`src/rtl/ssp_tx_arbiter_pkg.sv`:
```
// ssp_pkg -- shared definitions for the SSP transmit arbiter slice.
//   ssp_state_t        : arbiter FSM encoding (IDLE / GRANT0 / GRANT1)
//   SSP_BURST_LEN_DEF  : default maximum pops per grant
//   SSP_WORD_W         : SSP word width
package ssp_pkg;

  localparam int SSP_WORD_W        = 8;
  localparam int SSP_BURST_LEN_DEF = 4;

  typedef enum logic [1:0] {
    IDLE   = 2'd0,
    GRANT0 = 2'd1,
    GRANT1 = 2'd2
  } ssp_state_t;

endpackage

```
`src/rtl/ssp_tx_arbiter_if.sv`:
```
// ssp_tx_arbiter_if -- bundle of the two transmit sources and the serializer
// side of the SSP transmit arbiter.
//   slave  : arbiter view (takes source heads + TxNextWord, drives pops/Tx*)
//   master : environment view (sources and serializer)
interface ssp_tx_arbiter_if import ssp_pkg::*; ();

  logic [SSP_WORD_W-1:0] REQ0_DATA;
  logic                  REQ0_VALID;
  logic                  REQ0_NEXT;
  logic [SSP_WORD_W-1:0] REQ1_DATA;
  logic                  REQ1_VALID;
  logic                  REQ1_NEXT;
  logic [SSP_WORD_W-1:0] TxData;
  logic                  TxValidWord;
  logic                  TxIsEmpty;
  logic                  TxNextWord;
  logic                  GRANT_ID;
  logic                  BUSY;

  modport slave (
    input  REQ0_DATA, REQ0_VALID, REQ1_DATA, REQ1_VALID, TxNextWord,
    output REQ0_NEXT, REQ1_NEXT, TxData, TxValidWord, TxIsEmpty, GRANT_ID, BUSY
  );

  modport master (
    output REQ0_DATA, REQ0_VALID, REQ1_DATA, REQ1_VALID, TxNextWord,
    input  REQ0_NEXT, REQ1_NEXT, TxData, TxValidWord, TxIsEmpty, GRANT_ID, BUSY
  );

endinterface

```
`src/rtl/ssp_tx_arbiter_rr_pick.sv`:
```
// ssp_rr_pick -- two-way round-robin winner select.
//   valid0/valid1 : request bits
//   lastId        : source granted most recently
//   winner        : chosen source; on a tie the one that was not last,
//                   otherwise whichever is valid (0 when neither)
module ssp_rr_pick (
  input  logic valid0,
  input  logic valid1,
  input  logic lastId,
  output logic winner
);

  always_comb begin
    winner = 1'b0;
    if (valid0 && valid1) winner = ~lastId;
    else if (valid1)      winner = 1'b1;
  end

endmodule

```
`src/rtl/ssp_tx_arbiter.sv`:
```
// ssp_tx_arbiter -- round-robin arbiter feeding one SSP serializer from two
// transmit sources.
//   PCLK  : clock
//   CLEAR : asynchronous active-high reset
//   bus   : ssp_tx_arbiter_if.slave (source heads/pops, Tx word, grant status)
// A grant lasts until its source runs dry or, with SSP_TX_ARB_BURST_EN
// defined, BURST_LEN words have been popped. Without the macro every pop
// releases the grant and BURST_LEN is ignored. Each release costs exactly
// one IDLE cycle in which the next winner is picked.
module ssp_tx_arbiter import ssp_pkg::*; #(
  parameter int BURST_LEN = SSP_BURST_LEN_DEF
) (
  input  logic             PCLK,
  input  logic             CLEAR,
  ssp_tx_arbiter_if.slave  bus
);

  if (BURST_LEN < 1 || BURST_LEN > 16) begin : gBadLen
    $error("ssp_tx_arbiter: BURST_LEN out of range 1..16");
  end

  ssp_state_t state, nextState;
  logic       lastId;
  logic       winner;
  logic       pop;
  logic       lastPop;

  ssp_rr_pick uPick (
    .valid0 (bus.REQ0_VALID),
    .valid1 (bus.REQ1_VALID),
    .lastId (lastId),
    .winner (winner)
  );

  // Outputs follow the granted source combinationally; IDLE (and therefore
  // CLEAR, which forces IDLE asynchronously) presents an all-zero word.
  always_comb begin
    bus.TxData      = '0;
    bus.TxValidWord = 1'b0;
    bus.GRANT_ID    = 1'b0;
    bus.BUSY        = 1'b0;
    case (state)
      GRANT0: begin
        bus.TxData      = bus.REQ0_DATA;
        bus.TxValidWord = bus.REQ0_VALID;
        bus.BUSY        = 1'b1;
      end
      GRANT1: begin
        bus.TxData      = bus.REQ1_DATA;
        bus.TxValidWord = bus.REQ1_VALID;
        bus.GRANT_ID    = 1'b1;
        bus.BUSY        = 1'b1;
      end
      default: ;
    endcase
  end

  assign bus.TxIsEmpty = ~(bus.REQ0_VALID | bus.REQ1_VALID);

  // TxValidWord is low in IDLE, so a stray TxNextWord there never pops.
  assign pop           = bus.TxNextWord & bus.TxValidWord;
  assign bus.REQ0_NEXT = pop & (state == GRANT0);
  assign bus.REQ1_NEXT = pop & (state == GRANT1);

`ifdef SSP_TX_ARB_BURST_EN
  localparam int CNT_W = $clog2(BURST_LEN) + 1;
  logic [CNT_W-1:0] cnt;

  assign lastPop = (cnt == CNT_W'(BURST_LEN - 1));

  // Zeroed in IDLE so every grant starts counting from 0; the final pop of a
  // burst wraps to 0 rather than reaching BURST_LEN.
  always_ff @(posedge PCLK or posedge CLEAR) begin
    if (CLEAR)                cnt <= '0;
    else if (state == IDLE)   cnt <= '0;
    else if (pop)             cnt <= lastPop ? '0 : cnt + CNT_W'(1);
  end
`else
  assign lastPop = 1'b1;
`endif

  always_ff @(posedge PCLK or posedge CLEAR) begin
    if (CLEAR) begin
      state  <= IDLE;
      lastId <= 1'b1;  // source 0 wins the first tie
    end else begin
      state <= nextState;
      if (state == IDLE && (bus.REQ0_VALID || bus.REQ1_VALID)) lastId <= winner;
    end
  end

  always_comb begin
    nextState = state;
    case (state)
      IDLE: begin
        if (bus.REQ0_VALID || bus.REQ1_VALID) nextState = winner ? GRANT1 : GRANT0;
      end
      GRANT0: begin
        if (pop ? lastPop : !bus.REQ0_VALID) nextState = IDLE;
      end
      GRANT1: begin
        if (pop ? lastPop : !bus.REQ1_VALID) nextState = IDLE;
      end
      default: nextState = IDLE;
    endcase
  end

endmodule

```
`src/flat_wrapper.sv`:
```
// flat-port wrapper written by rule: the top's interface ports become plain ports
module ssp_tx_arbiter_flat import ssp_pkg::*;
#(
  parameter int BURST_LEN = SSP_BURST_LEN_DEF
)
  (PCLK, CLEAR, bus_REQ0_DATA, bus_REQ0_VALID, bus_REQ1_DATA, bus_REQ1_VALID, bus_TxNextWord, bus_REQ0_NEXT, bus_REQ1_NEXT, bus_TxData, bus_TxValidWord, bus_TxIsEmpty, bus_GRANT_ID, bus_BUSY);
  ssp_tx_arbiter_if bus_i ();
  input  logic PCLK;
  input  logic CLEAR;
  input wire logic [$bits(bus_i.REQ0_DATA)-1:0] bus_REQ0_DATA;
  input wire logic [$bits(bus_i.REQ0_VALID)-1:0] bus_REQ0_VALID;
  input wire logic [$bits(bus_i.REQ1_DATA)-1:0] bus_REQ1_DATA;
  input wire logic [$bits(bus_i.REQ1_VALID)-1:0] bus_REQ1_VALID;
  input wire logic [$bits(bus_i.TxNextWord)-1:0] bus_TxNextWord;
  output wire logic [$bits(bus_i.REQ0_NEXT)-1:0] bus_REQ0_NEXT;
  output wire logic [$bits(bus_i.REQ1_NEXT)-1:0] bus_REQ1_NEXT;
  output wire logic [$bits(bus_i.TxData)-1:0] bus_TxData;
  output wire logic [$bits(bus_i.TxValidWord)-1:0] bus_TxValidWord;
  output wire logic [$bits(bus_i.TxIsEmpty)-1:0] bus_TxIsEmpty;
  output wire logic [$bits(bus_i.GRANT_ID)-1:0] bus_GRANT_ID;
  output wire logic [$bits(bus_i.BUSY)-1:0] bus_BUSY;
  assign bus_i.REQ0_DATA = bus_REQ0_DATA;
  assign bus_i.REQ0_VALID = bus_REQ0_VALID;
  assign bus_i.REQ1_DATA = bus_REQ1_DATA;
  assign bus_i.REQ1_VALID = bus_REQ1_VALID;
  assign bus_i.TxNextWord = bus_TxNextWord;
  assign bus_REQ0_NEXT = bus_i.REQ0_NEXT;
  assign bus_REQ1_NEXT = bus_i.REQ1_NEXT;
  assign bus_TxData = bus_i.TxData;
  assign bus_TxValidWord = bus_i.TxValidWord;
  assign bus_TxIsEmpty = bus_i.TxIsEmpty;
  assign bus_GRANT_ID = bus_i.GRANT_ID;
  assign bus_BUSY = bus_i.BUSY;
  ssp_tx_arbiter #(.BURST_LEN(BURST_LEN)) u_core (.PCLK(PCLK), .CLEAR(CLEAR), .bus(bus_i));
endmodule
```
`config.mk`:
```
export PLATFORM = ihp-sg13g2
export DESIGN_NAME = ssp_tx_arbiter_flat
export DESIGN_NICKNAME = d
export VERILOG_FILES = /design/src/rtl/ssp_tx_arbiter_pkg.sv /design/src/rtl/ssp_tx_arbiter_if.sv /design/src/rtl/ssp_tx_arbiter_rr_pick.sv /design/src/rtl/ssp_tx_arbiter.sv /design/src/flat_wrapper.sv
export SDC_FILE = /design/constraint.sdc
export NUM_CORES = 1
export LEC_CHECK = 0
export ABC_AREA = 1
export BUFFER_PORTS_ARGS = -buffer_cell sg13g2_buf_2
export CORE_AREA = 24 24 87 90
export DETAILED_ROUTE_END_ITERATION = 7
export DIE_AREA = 0 0 111 114
export GPL_TIMING_DRIVEN = 0
export PLACE_DENSITY = 0.4
export SYNTH_ARGS = -nofsm -noshare
export SYNTH_HDL_FRONTEND = slang
export SYNTH_SLANG_ARGS = --single-unit
```
`constraint.sdc`:
```
create_clock -name PCLK -period 1.25 [get_ports PCLK]
set_clock_uncertainty 0.15 [all_clocks]
set_input_delay 0 -clock PCLK [delete_from_list [all_inputs] [get_ports PCLK]]
set_output_delay 0 -clock PCLK [all_outputs]
set_load 0.05 [all_outputs]
```
==> flow_summary.yaml, run 1 <==
status:
  status: "complete, no violations"
critical_path:
  crit_family: "buffers and inverters"
  critPathMaxStageDelay_ns: 0.36
  path_max_fanout: 5
  path_cells: "inv_1 -> nand3_1 -> nand2_2 -> nand3_1 -> nand2_1 -> dlygate4sd3_1"
  rr_worst_depth: 6
  critPathSlowestCell: "dlygate4sd3_1"
  crit_buf_inv: 2
  cp.arrival_ns: 1.00
  worstReg2RegEnd: "u_core.state[1]"
  path_class: "reg2reg"
  endpoint_kind: "flip-flop"
  startpoint_type: "flip-flop"
  reg2reg_slack_ns: 0.12
  critPathRequiredTime_ns: 1.12
  rr_startpoint: "u_core.state[0]"
  crit_top_cell: "nand3_1"
cts:
  h-tree-depth: 1
  cts_tree: "done"
  clock_latency_ns: 0.13
  root_buffer: "buf_2"
  postCtsSetupBuffers: 0
  path_clk_slew_ns: 0.03
  clock-sinks: 3
  clk_path_buf_depth: 2
  numCtsBuffers: 3
global_routing:
  antenna_found_initial: 0
  grt_pass1_wl_um: 3380
  overflow: 0
  track_usage: 0.0255
  grt_pass1_vias: 490
  grt_max_degree: 9
logic_synthesis:
  yosys-top-cells-area: "dfrbpq_1, nand2_1, o21ai_1, inv_1, nand3_1"
  synth_top_area_cell: "dfrbpq_1"
  yosysTopAreaCellShare: 0.276
  ys_types: 13
  synth_area_per_cell_um2: 10.0
  postSynthNetCount: 74
  synth_warnings: 1
  syn_area_um2: 532
  netlist_instances: 53
  ys_seq_area_frac: 0.276
  synth-seq-cells: 3
die:
  rows: 16
  die_area_mm2: 0.0127
  io_pins: 35
  die_w_um: 111
  core-area_mm2: 0.00380
  die_h_um: 114
  taps: 0
  start_util: 0.140
placed_design:
  gp_congestion: 0.523
  dp_hpwl_um: 1960
  io_buffer_count: 34
drt:
  finalWirelength_um: 2260
  drtAntennaViolNets: 0
  wl_per_cell_um: 23.5
  avgViaCountPerCell: 4.51
  drt_iter0_markers: 22
  vias: 433
  drt_first_pass_iters: 4
  drc: 0
sta:
  setup_viol: 0
  holdWs_ns: 0.0402
  slew-limit-headroom: 0.929
  finalCritPeriodShare: 0.905
  finalCriticalPeriod_ns: 1.13
  tightest_slew_ns: 0.177
  setup_tns_ns: 0
  grt_setup_unrepaired: "no"
  drv_fanout: 0
  clock.fmax_ghz: 0.884
  hold_violations: 0
  slew_violations: 0
cells_and_area:
  layout-drive-gt1-share: 0.469
  final_common_cell: "buf_2"
  layout_common_cells: "buf_2, inv_1, nand2_1, o21ai_1, nand3_1"
  diodes: 0
  area_growth_pct: 77.1
  finalNetCount: 118
power_and_ir_drop:
  switching_share: 0.543
  power.internal_w: 0.000434
  p_clk_frac: 0.082
  pwr-share-comb: 0.679
  cellLeakagePower_nw: 180
  powerDensity_mw_per_mm2: 1010
  ir_drop_mv: 4.35
  switchingPower_w: 0.000515
  p_seq_frac: 0.239
run:
  maxCapViolations: 0
worst_hold_path:
  hp-class: "in2reg"
  hp-start: "bus_REQ1_VALID"
  whs_path_depth: 5
  hold_path_end: "u_core.state[0]"
==> cells in the mapped netlist <==
cell       n
inv_1     13
nor2_2     1
inv_4      1
nand2b_1   1
nor2_1     3
nand2_2    2
a21oi_1    1
dfrbpq_1   3
nand3_1    5
inv_2      1
o21ai_1    9
nor3_1     1
nand2_1   12
==> what timing repair did <==
item / in CTS / in global routing
setup endpoints to repair: 0 / 9
endpoints found under the hold margin: 5 / 0
hold buffers: 3 / 0
resized for setup: 0 / 3
==> metal layers <==
| layer | routed length [um] | share of wire | up-vias | global-route usage |
|---|---|---|---|---|
| Metal1 | - | - | 248 | - |
| Metal2 | 1210 | 0.54 | 185 | 0.0590 |
| Metal3 | 1040 | 0.46 | 0 | 0.0446 |
| Metal4 | 0 | 0 | 0 | 0 |
| Metal5 | 0 | 0 | - | 0 |
==> worst max-delay path by stage <==
| stage | from | cells past startpoint | to |
|---|---|---|---|
| global route | u_core.state[1] | 6 | u_core.state[1] |
| detailed placement | u_core.state[1] | 6 | bus_TxData[6] |
| global placement | u_core.state[1] | 5 | bus_TxData[7] |
| finish | u_core.state[0] | 6 | u_core.state[1] |
| floorplan | u_core.state[1] | 4 | bus_REQ1_NEXT |
| CTS | u_core.state[1] | 6 | bus_TxData[6] |
==> logic make-up (layout without fill, tap and decap cells) <==
group | after synthesis | in the layout | share of synthesized area
flops | 3 | 3 | 0.276
compound gates | 10 | 10 | 0.171
simple gates | 25 | 25 | 0.386
buf+inv | 15 | 58 | 0.167
==> state kept, by name (all words and copies together), names as in the netlist <==
| register | flops |
|---|---|
| u_core.state | 2 |
| u_core.lastId | 1 |
==> metrics by stage <==
stage                     power [W]   util  std cells  worst slack [ns]  instance area [um^2]
after floorplan            0.000648      -         53             0.167                   532
after global placement     0.000845  0.221         87             0.299                   840
after detailed placement   0.000863  0.225         89             0.201                   855
after CTS                  0.000961  0.246         96            0.0485                   936
after global routing        0.00103  0.248         96            0.0199                   942
final                      0.000949  0.248         96             0.119                   942
==> final cells by class <==
type                       instances  area [um^2]
multi-input combinational         35          296
timing repair buffer              39          374
clock buffer                       3         27.2
sequential                         3          151
inverter                          15         88.9
clock inverter                     1         5.44
fill                             293         2860
==> power groups by stage <==
| stage | Sequential (W) | Combinational (W) | Clock, W |
|---|---|---|---|
| floorplan | 0.000216 | 0.000432 | 0 |
| global placement | 0.000223 | 0.000623 | 0 |
| detailed placement | 0.000223 | 0.000640 | 0 |
| CTS | 0.000222 | 0.000659 | 0.0000804 |
| global route | 0.000234 | 0.000706 | 0.0000901 |
| finish | 0.000227 | 0.000645 | 0.0000779 |
==> worst register-to-register path: cells and delay by family (launching register included) <==
family | cells | stage delay [ns]
buffers and inverters | 2 | 0.41
flip-flops | 1 | 0.21
AND/OR/NAND/NOR | 4 | 0.25
No activity file was read; power rests on OpenSTA's default activity.
==> run 2, diff against run 1 <==
RECOVER_POWER = 50   (was default)
==> run 2 against run 1 <==
  * Die area is the same
  * Sequential share of layout area is 0.16 points higher
  * Final area down 0.96%
  * Critical path depth unchanged
  * Utilization shrank 0.24 points
  * Count of clock-buffer cells in the layout is the same
  * Clock power about the same
  * Global-route usage did not move
  * Combinational power down 2%
  * Worst hold slack worse by 0.00082 ns
  * Sequential power barely moved
  * Critical path type unchanged
  * Critical endpoint unchanged
  * Largest cell class unchanged
  * Largest power group unchanged
==> flow_summary.yaml, run 2 (synthesis gave the netlist of run 1 again) <==
status:
  status: "complete, no violations"
cells_and_area:
  layout-drive-gt1-share: 0.417
  fin_util: 0.245
  top_regs: "u_core.state x2, u_core.lastId x1"
  stdcell_count: 96
  final_common_cell: "buf_2"
  largest_reg_flops: 2
  multi_input_area_um2: 296
  layout_common_cells: "buf_2, inv_1, nand2_1, o21ai_1, buf_1"
  area_growth_pct: 75.4
  largest-register: "u_core.state"
  diodes: 0
  seq_area_um2: 151
  num-fill-cells: 296
  finalNetCount: 118
  design_area_um2: 933
critical_path:
  path_cells: "inv_1 -> nand3_1 -> nand2_2 -> nand3_1 -> nand2_1 -> dlygate4sd3_1"
  critPathRequiredTime_ns: 1.12
  crit_family: "buffers and inverters"
  critPathSlowestCell: "dlygate4sd3_1"
  cp.arrival_ns: 1.00
  crit_top_cell: "nand3_1"
  endpoint_kind: "flip-flop"
  crit_buf_inv: 2
  startpoint_type: "flip-flop"
  critPathMaxStageDelay_ns: 0.36
  path_class: "reg2reg"
  path_max_fanout: 5
sta:
  setup_viol: 0
  drv_fanout: 0
  finalCriticalPeriod_ns: 1.13
  slew-limit-headroom: 0.909
  tightest_slew_ns: 0.228
  slew_violations: 0
  grt_setup_unrepaired: "no"
  clock.fmax_ghz: 0.884
  hold_violations: 0
  setup_tns_ns: 0
  finalCritPeriodShare: 0.905
global_routing:
  grt_max_degree: 9
  antenna_found_initial: 0
  grt_pass1_vias: 490
  grt_pass1_wl_um: 3380
  track_usage: 0.0255
  overflow: 0
cts:
  clk_path_buf_depth: 2
  clock-sinks: 3
  h-tree-depth: 1
  root_buffer: "buf_2"
  numCtsBuffers: 3
  cts_tree: "done"
  path_clk_slew_ns: 0.03
  clock_latency_ns: 0.13
die:
  die_area_mm2: 0.0127
  die_w_um: 111
  core-area_mm2: 0.00380
  start_util: 0.140
  taps: 0
  io_pins: 35
  rows: 16
  die_h_um: 114
placed_design:
  dp_cells: 89
  dpl_cell_area_um2: 855
  gp_congestion: 0.523
  dp_hpwl_um: 1960
  io_buffer_count: 34
power_and_ir_drop:
  finalPower_w: 0.000935
  ir_drop_mv: 5.36
  powerDensity_mw_per_mm2: 1000
  cellLeakagePower_nw: 180
worst_hold_path:
  hp-class: "in2reg"
drt:
  wl_per_cell_um: 23.4
  drtAntennaViolNets: 0
  vias: 437
  drt_first_pass_iters: 4
  finalWirelength_um: 2250
  drc: 0
  avgViaCountPerCell: 4.55
  drt_iter0_markers: 17
run:
  maxCapViolations: 0
==> run 2: cell types whose count changed in the layout (fill, tap and decap cells not counted) <==
cell / delta
buf_2: -5
buf_1: +5
==> run 2: layout make-up <==
class,count,share of cell area
Timing Repair Buffer,39,0.391
Multi-Input combinational cell,35,0.317
Sequential cell,3,0.161
Clock buffer,3,0.0292
Clock inverter,1,0.00584
Inverter,15,0.0953
==> run 2: metal layers <==
metal	up-vias	track usage	routed length, um
Metal5	-	0	0
Metal4	0	0	0
Metal3	0	0.0446	1030
Metal2	189	0.0590	1210
Metal1	248	-	-
==> run 2: final timing paths <==
check / to / depth (start not counted) / start / slack (ns)
max reg2reg: u_core.state[1] / 6 / u_core.state[0] / 0.12
min reg2reg: u_core.lastId / 2 / u_core.lastId / 0.18
max in group asynchronous: u_core.lastId / 3 / CLEAR / 0.58
max: u_core.state[1] / 6 / u_core.state[0] / 0.12
min: u_core.state[0] / 5 / bus_REQ1_VALID / 0.04
min in group asynchronous: u_core.state[0] / 3 / CLEAR / 0.35
==> run 2: timing repair <==
item | in CTS | in global routing
setup buffers | 0 | 0
resized for setup | 0 | 3
setup endpoints to repair | 0 | 9
hold buffers | 3 | 0
endpoints found under the hold margin | 5 | 0
==> run 2: per-stage QoR <==
step | hold WS (ns) | worst slack (ns)
CTS | 0.0377 | 0.0485
finish | 0.0394 | 0.119
detailed placement | 0.0769 | 0.201
global route | 0.0634 | 0.0204
floorplan | -0.0231 | 0.167
global placement | 0.0780 | 0.299
==> run 2: tightest hold or removal path, delay by kind of cell <==
kind | cells | cell delay (ns)
buffers and inverters | 1 | 0.07
AND/OR/NAND/NOR | 4 | 0.21
==> run 2: power breakdown <==
| part | internal [W] | switching [W] |
|---|---|---|
| clock network | 0.0000491 | 0.0000286 |
| logic | 0.000174 | 0.000456 |
| registers | 0.000198 | 0.0000293 |
==> run 3, diff against run 2 <==
--- a/config.mk
+++ b/config.mk
@@ -6,5 +6,4 @@
 export NUM_CORES = 1
 export LEC_CHECK = 0
-export ABC_AREA = 1
 export BUFFER_PORTS_ARGS = -buffer_cell sg13g2_buf_2
 export CORE_AREA = 24 24 87 90
@@ -12,5 +11,5 @@
 export DIE_AREA = 0 0 111 114
 export GPL_TIMING_DRIVEN = 0
-export PLACE_DENSITY = 0.4
+export PLACE_DENSITY = 0.39
 export RECOVER_POWER = 50
 export SYNTH_ARGS = -nofsm -noshare
--- a/constraint.sdc
+++ b/constraint.sdc
@@ -3,3 +3,3 @@
 set_input_delay 0 -clock PCLK [delete_from_list [all_inputs] [get_ports PCLK]]
 set_output_delay 0 -clock PCLK [all_outputs]
-set_load 0.05 [all_outputs]
+set_load 0.005 [all_outputs]
==> run 3 against run 2 <==
  * Global-route usage fell by 0.19 points
  * Worst setup slack worse by 0.010 ns
  * Register-to-register slack barely moved
  * Final area shrank 0.97%
  * Synthesized cell count decreased by 25%
  * Die area unchanged
  * Worst hold slack better by 0.011 ns
  * Critical path type is now in2reg
==> flow_summary.yaml, run 3 <==
drt:
  vias: 406
  drtAntennaViolNets: 0
  drt_iter0_markers: 36
  wl_per_cell_um: 24.2
  avgViaCountPerCell: 4.78
  drc: 0
  finalWirelength_um: 2060
  drt_first_pass_iters: 2
cts:
  clk_path_buf_depth: 2
  root_buffer: "buf_2"
  cts_tree: "done"
  h-tree-depth: 1
  postCtsSetupBuffers: 0
  clock-sinks: 3
  path_clk_slew_ns: 0.03
  numCtsBuffers: 3
  clock_latency_ns: 0.13
critical_path:
  path_class: "in2reg"
  crit_top_cell: "dlygate4sd3_1"
  critical_path.startpoint: "bus_REQ1_VALID"
  worstReg2RegEnd: "u_core.state[1]"
  cp.arrival_ns: 1.01
  rr_worst_depth: 3
  critPathSlowestCell: "dlygate4sd3_1"
  reg2reg_slack_ns: 0.13
  critPathMaxStageDelay_ns: 0.40
  crit_buf_inv: 3
  path_max_fanout: 3
  critPathRequiredTime_ns: 1.12
  endpoint_kind: "flip-flop"
  crit_family: "buffers and inverters"
  startpoint_type: "primary input"
  path_cells: "dlygate4sd3_1 -> buf_1 -> nand2b_1 -> a221oi_1 -> dlygate4sd3_1"
  rr_startpoint: "u_core.state[0]"
cells_and_area:
  diodes: 0
  area_growth_pct: 87.8
  largest_reg_flops: 2
  top_regs: "u_core.state x2, u_core.lastId x1"
  final_common_cell: "buf_2"
  finalNetCount: 107
  largest-register: "u_core.state"
  layout-drive-gt1-share: 0.459
  layout_common_cells: "buf_2, inv_1, a22oi_1, buf_1, dlygate4sd3_1"
  stdcell_count: 85
  design_area_um2: 924
logic_synthesis:
  synth-seq-cells: 3
  synth_warnings: 1
  synth_flop_cell: "dfrbpq_1"
  postSynthNetCount: 61
  netlist_instances: 40
  syn_area_um2: 492
  yosysTopAreaCellShare: 0.299
  synth_top_area_cell: "dfrbpq_1"
  ys_seq_area_frac: 0.299
  yosysMostFrequentCell: "inv_1"
  yosys-top-cells-area: "dfrbpq_1, a22oi_1, inv_1, a221oi_1, o21ai_1"
  ys_types: 14
  ys_top_cells_by_count: "inv_1, a22oi_1, dfrbpq_1, o21ai_1"
  synth_area_per_cell_um2: 12.3
die:
  start_util: 0.129
  io_pins: 35
  die_area_mm2: 0.0127
  taps: 0
  die_h_um: 114
  die_w_um: 111
  rows: 16
  core-area_mm2: 0.00380
placed_design:
  dpl_cell_area_um2: 815
  gp_congestion: 0.578
  dp_hpwl_um: 1830
  dp_cells: 76
  io_buffer_count: 34
power_and_ir_drop:
  cellLeakagePower_nw: 182
  powerDensity_mw_per_mm2: 561
  ir_drop_mv: 7.60
sta:
  setup_viol: 0
  slew-limit-headroom: 0.940
  grt_setup_unrepaired: "no"
  drv_fanout: 0
  slew_violations: 0
  finalCritPeriodShare: 0.913
  clock.fmax_ghz: 0.876
  setup_tns_ns: 0
  tightest_slew_ns: 0.151
  hold_violations: 0
  finalCriticalPeriod_ns: 1.14
worst_hold_path:
  hp-start: "bus_REQ0_DATA[0]"
  hp-class: "in2out"
  whs_path_depth: 4
  hold_path_end: "bus_TxData[0]"
run:
  maxCapViolations: 0
status:
  status: "complete, no violations"
global_routing:
  grt_pass1_vias: 440
  grt_pass1_wl_um: 3150
  grt_max_degree: 9
  antenna_found_initial: 0
  overflow: 0
  track_usage: 0.0236
run 3: cell types whose count changed after synthesis, moves of 2 or more:
cell	change
a22oi_1	+8
o21ai_1	-6
a221oi_1	+2
nand2_1	-11
nand2_2	-2
nor2b_2	+2
nand3_1	-5
inv_1	-2
or2_2	+2
run 3: layout make-up:
class,count,area (um^2)
Buffer,1,23.6
Clock buffer,3,27.2
Clock inverter,1,5.44
Fill cell,289,2880
Inverter,11,59.9
Multi-Input combinational cell,25,261
Sequential cell,3,149
Timing Repair Buffer,41,397
run 3: cells by family after synthesis:
kind of cell,share of synthesized area
AOI/OAI and AO/OA,0.291
and+or+nand+nor,0.240
buffers and inverters,0.170
DFF,0.299
run 3: worst max-delay path by stage:
stage	slack, ns	end	cells after the start
floorplan	0.53	u_core.state[0]	2
global placement	0.38	bus_BUSY	3
detailed placement	0.24	bus_TxData[7]	6
CTS	0.08	bus_TxData[7]	6
global route	0.04	bus_TxData[7]	6
finish	0.11	u_core.state[1]	5
run 3: worst reg2reg max path: stages (launching register included):
cell	delay (ns)
dfrbpq_1	0.23
nand2b_1	0.12
a221oi_1	0.10
dlygate4sd3_1	0.40
run 3: repair_timing:
item / in CTS / in global routing
endpoints found under the hold margin: 6 / 0
gates resized for setup: 0 / 1
setup endpoints to repair: 0 / 2
hold buffers: 5 / 0
run 3: per-stage QoR:
step	setup WS [ns]	util	total power, W	hold slack, ns
detailed placement	0.236	0.214	0.000431	0.0180
finish	0.109	0.243	0.000518	0.0507
global route	0.0403	0.243	0.000566	0.0600
floorplan	0.534	-	0.000313	-0.125
CTS	0.0829	0.244	0.000527	0.0516
global placement	0.381	0.210	0.000428	0.0173
run 3: metal layers:
| layer | routed length (um) | vias up | part of all wire | global-route usage |
|---|---|---|---|---|
| Metal5 | 0 | - | 0 | 0 |
| Metal4 | 0 | 0 | 0 | 0 |
| Metal3 | 1010 | 0 | 0.49 | 0.0398 |
| Metal2 | 1050 | 179 | 0.51 | 0.0567 |
| Metal1 | - | 227 | - | - |
run 3: power by group:
part,internal [W],switching [W]
Combinational,0.000143,0.0000987
Clock,0.0000491,0.0000291
Sequential,0.000172,0.0000258
Total,0.000364,0.000154
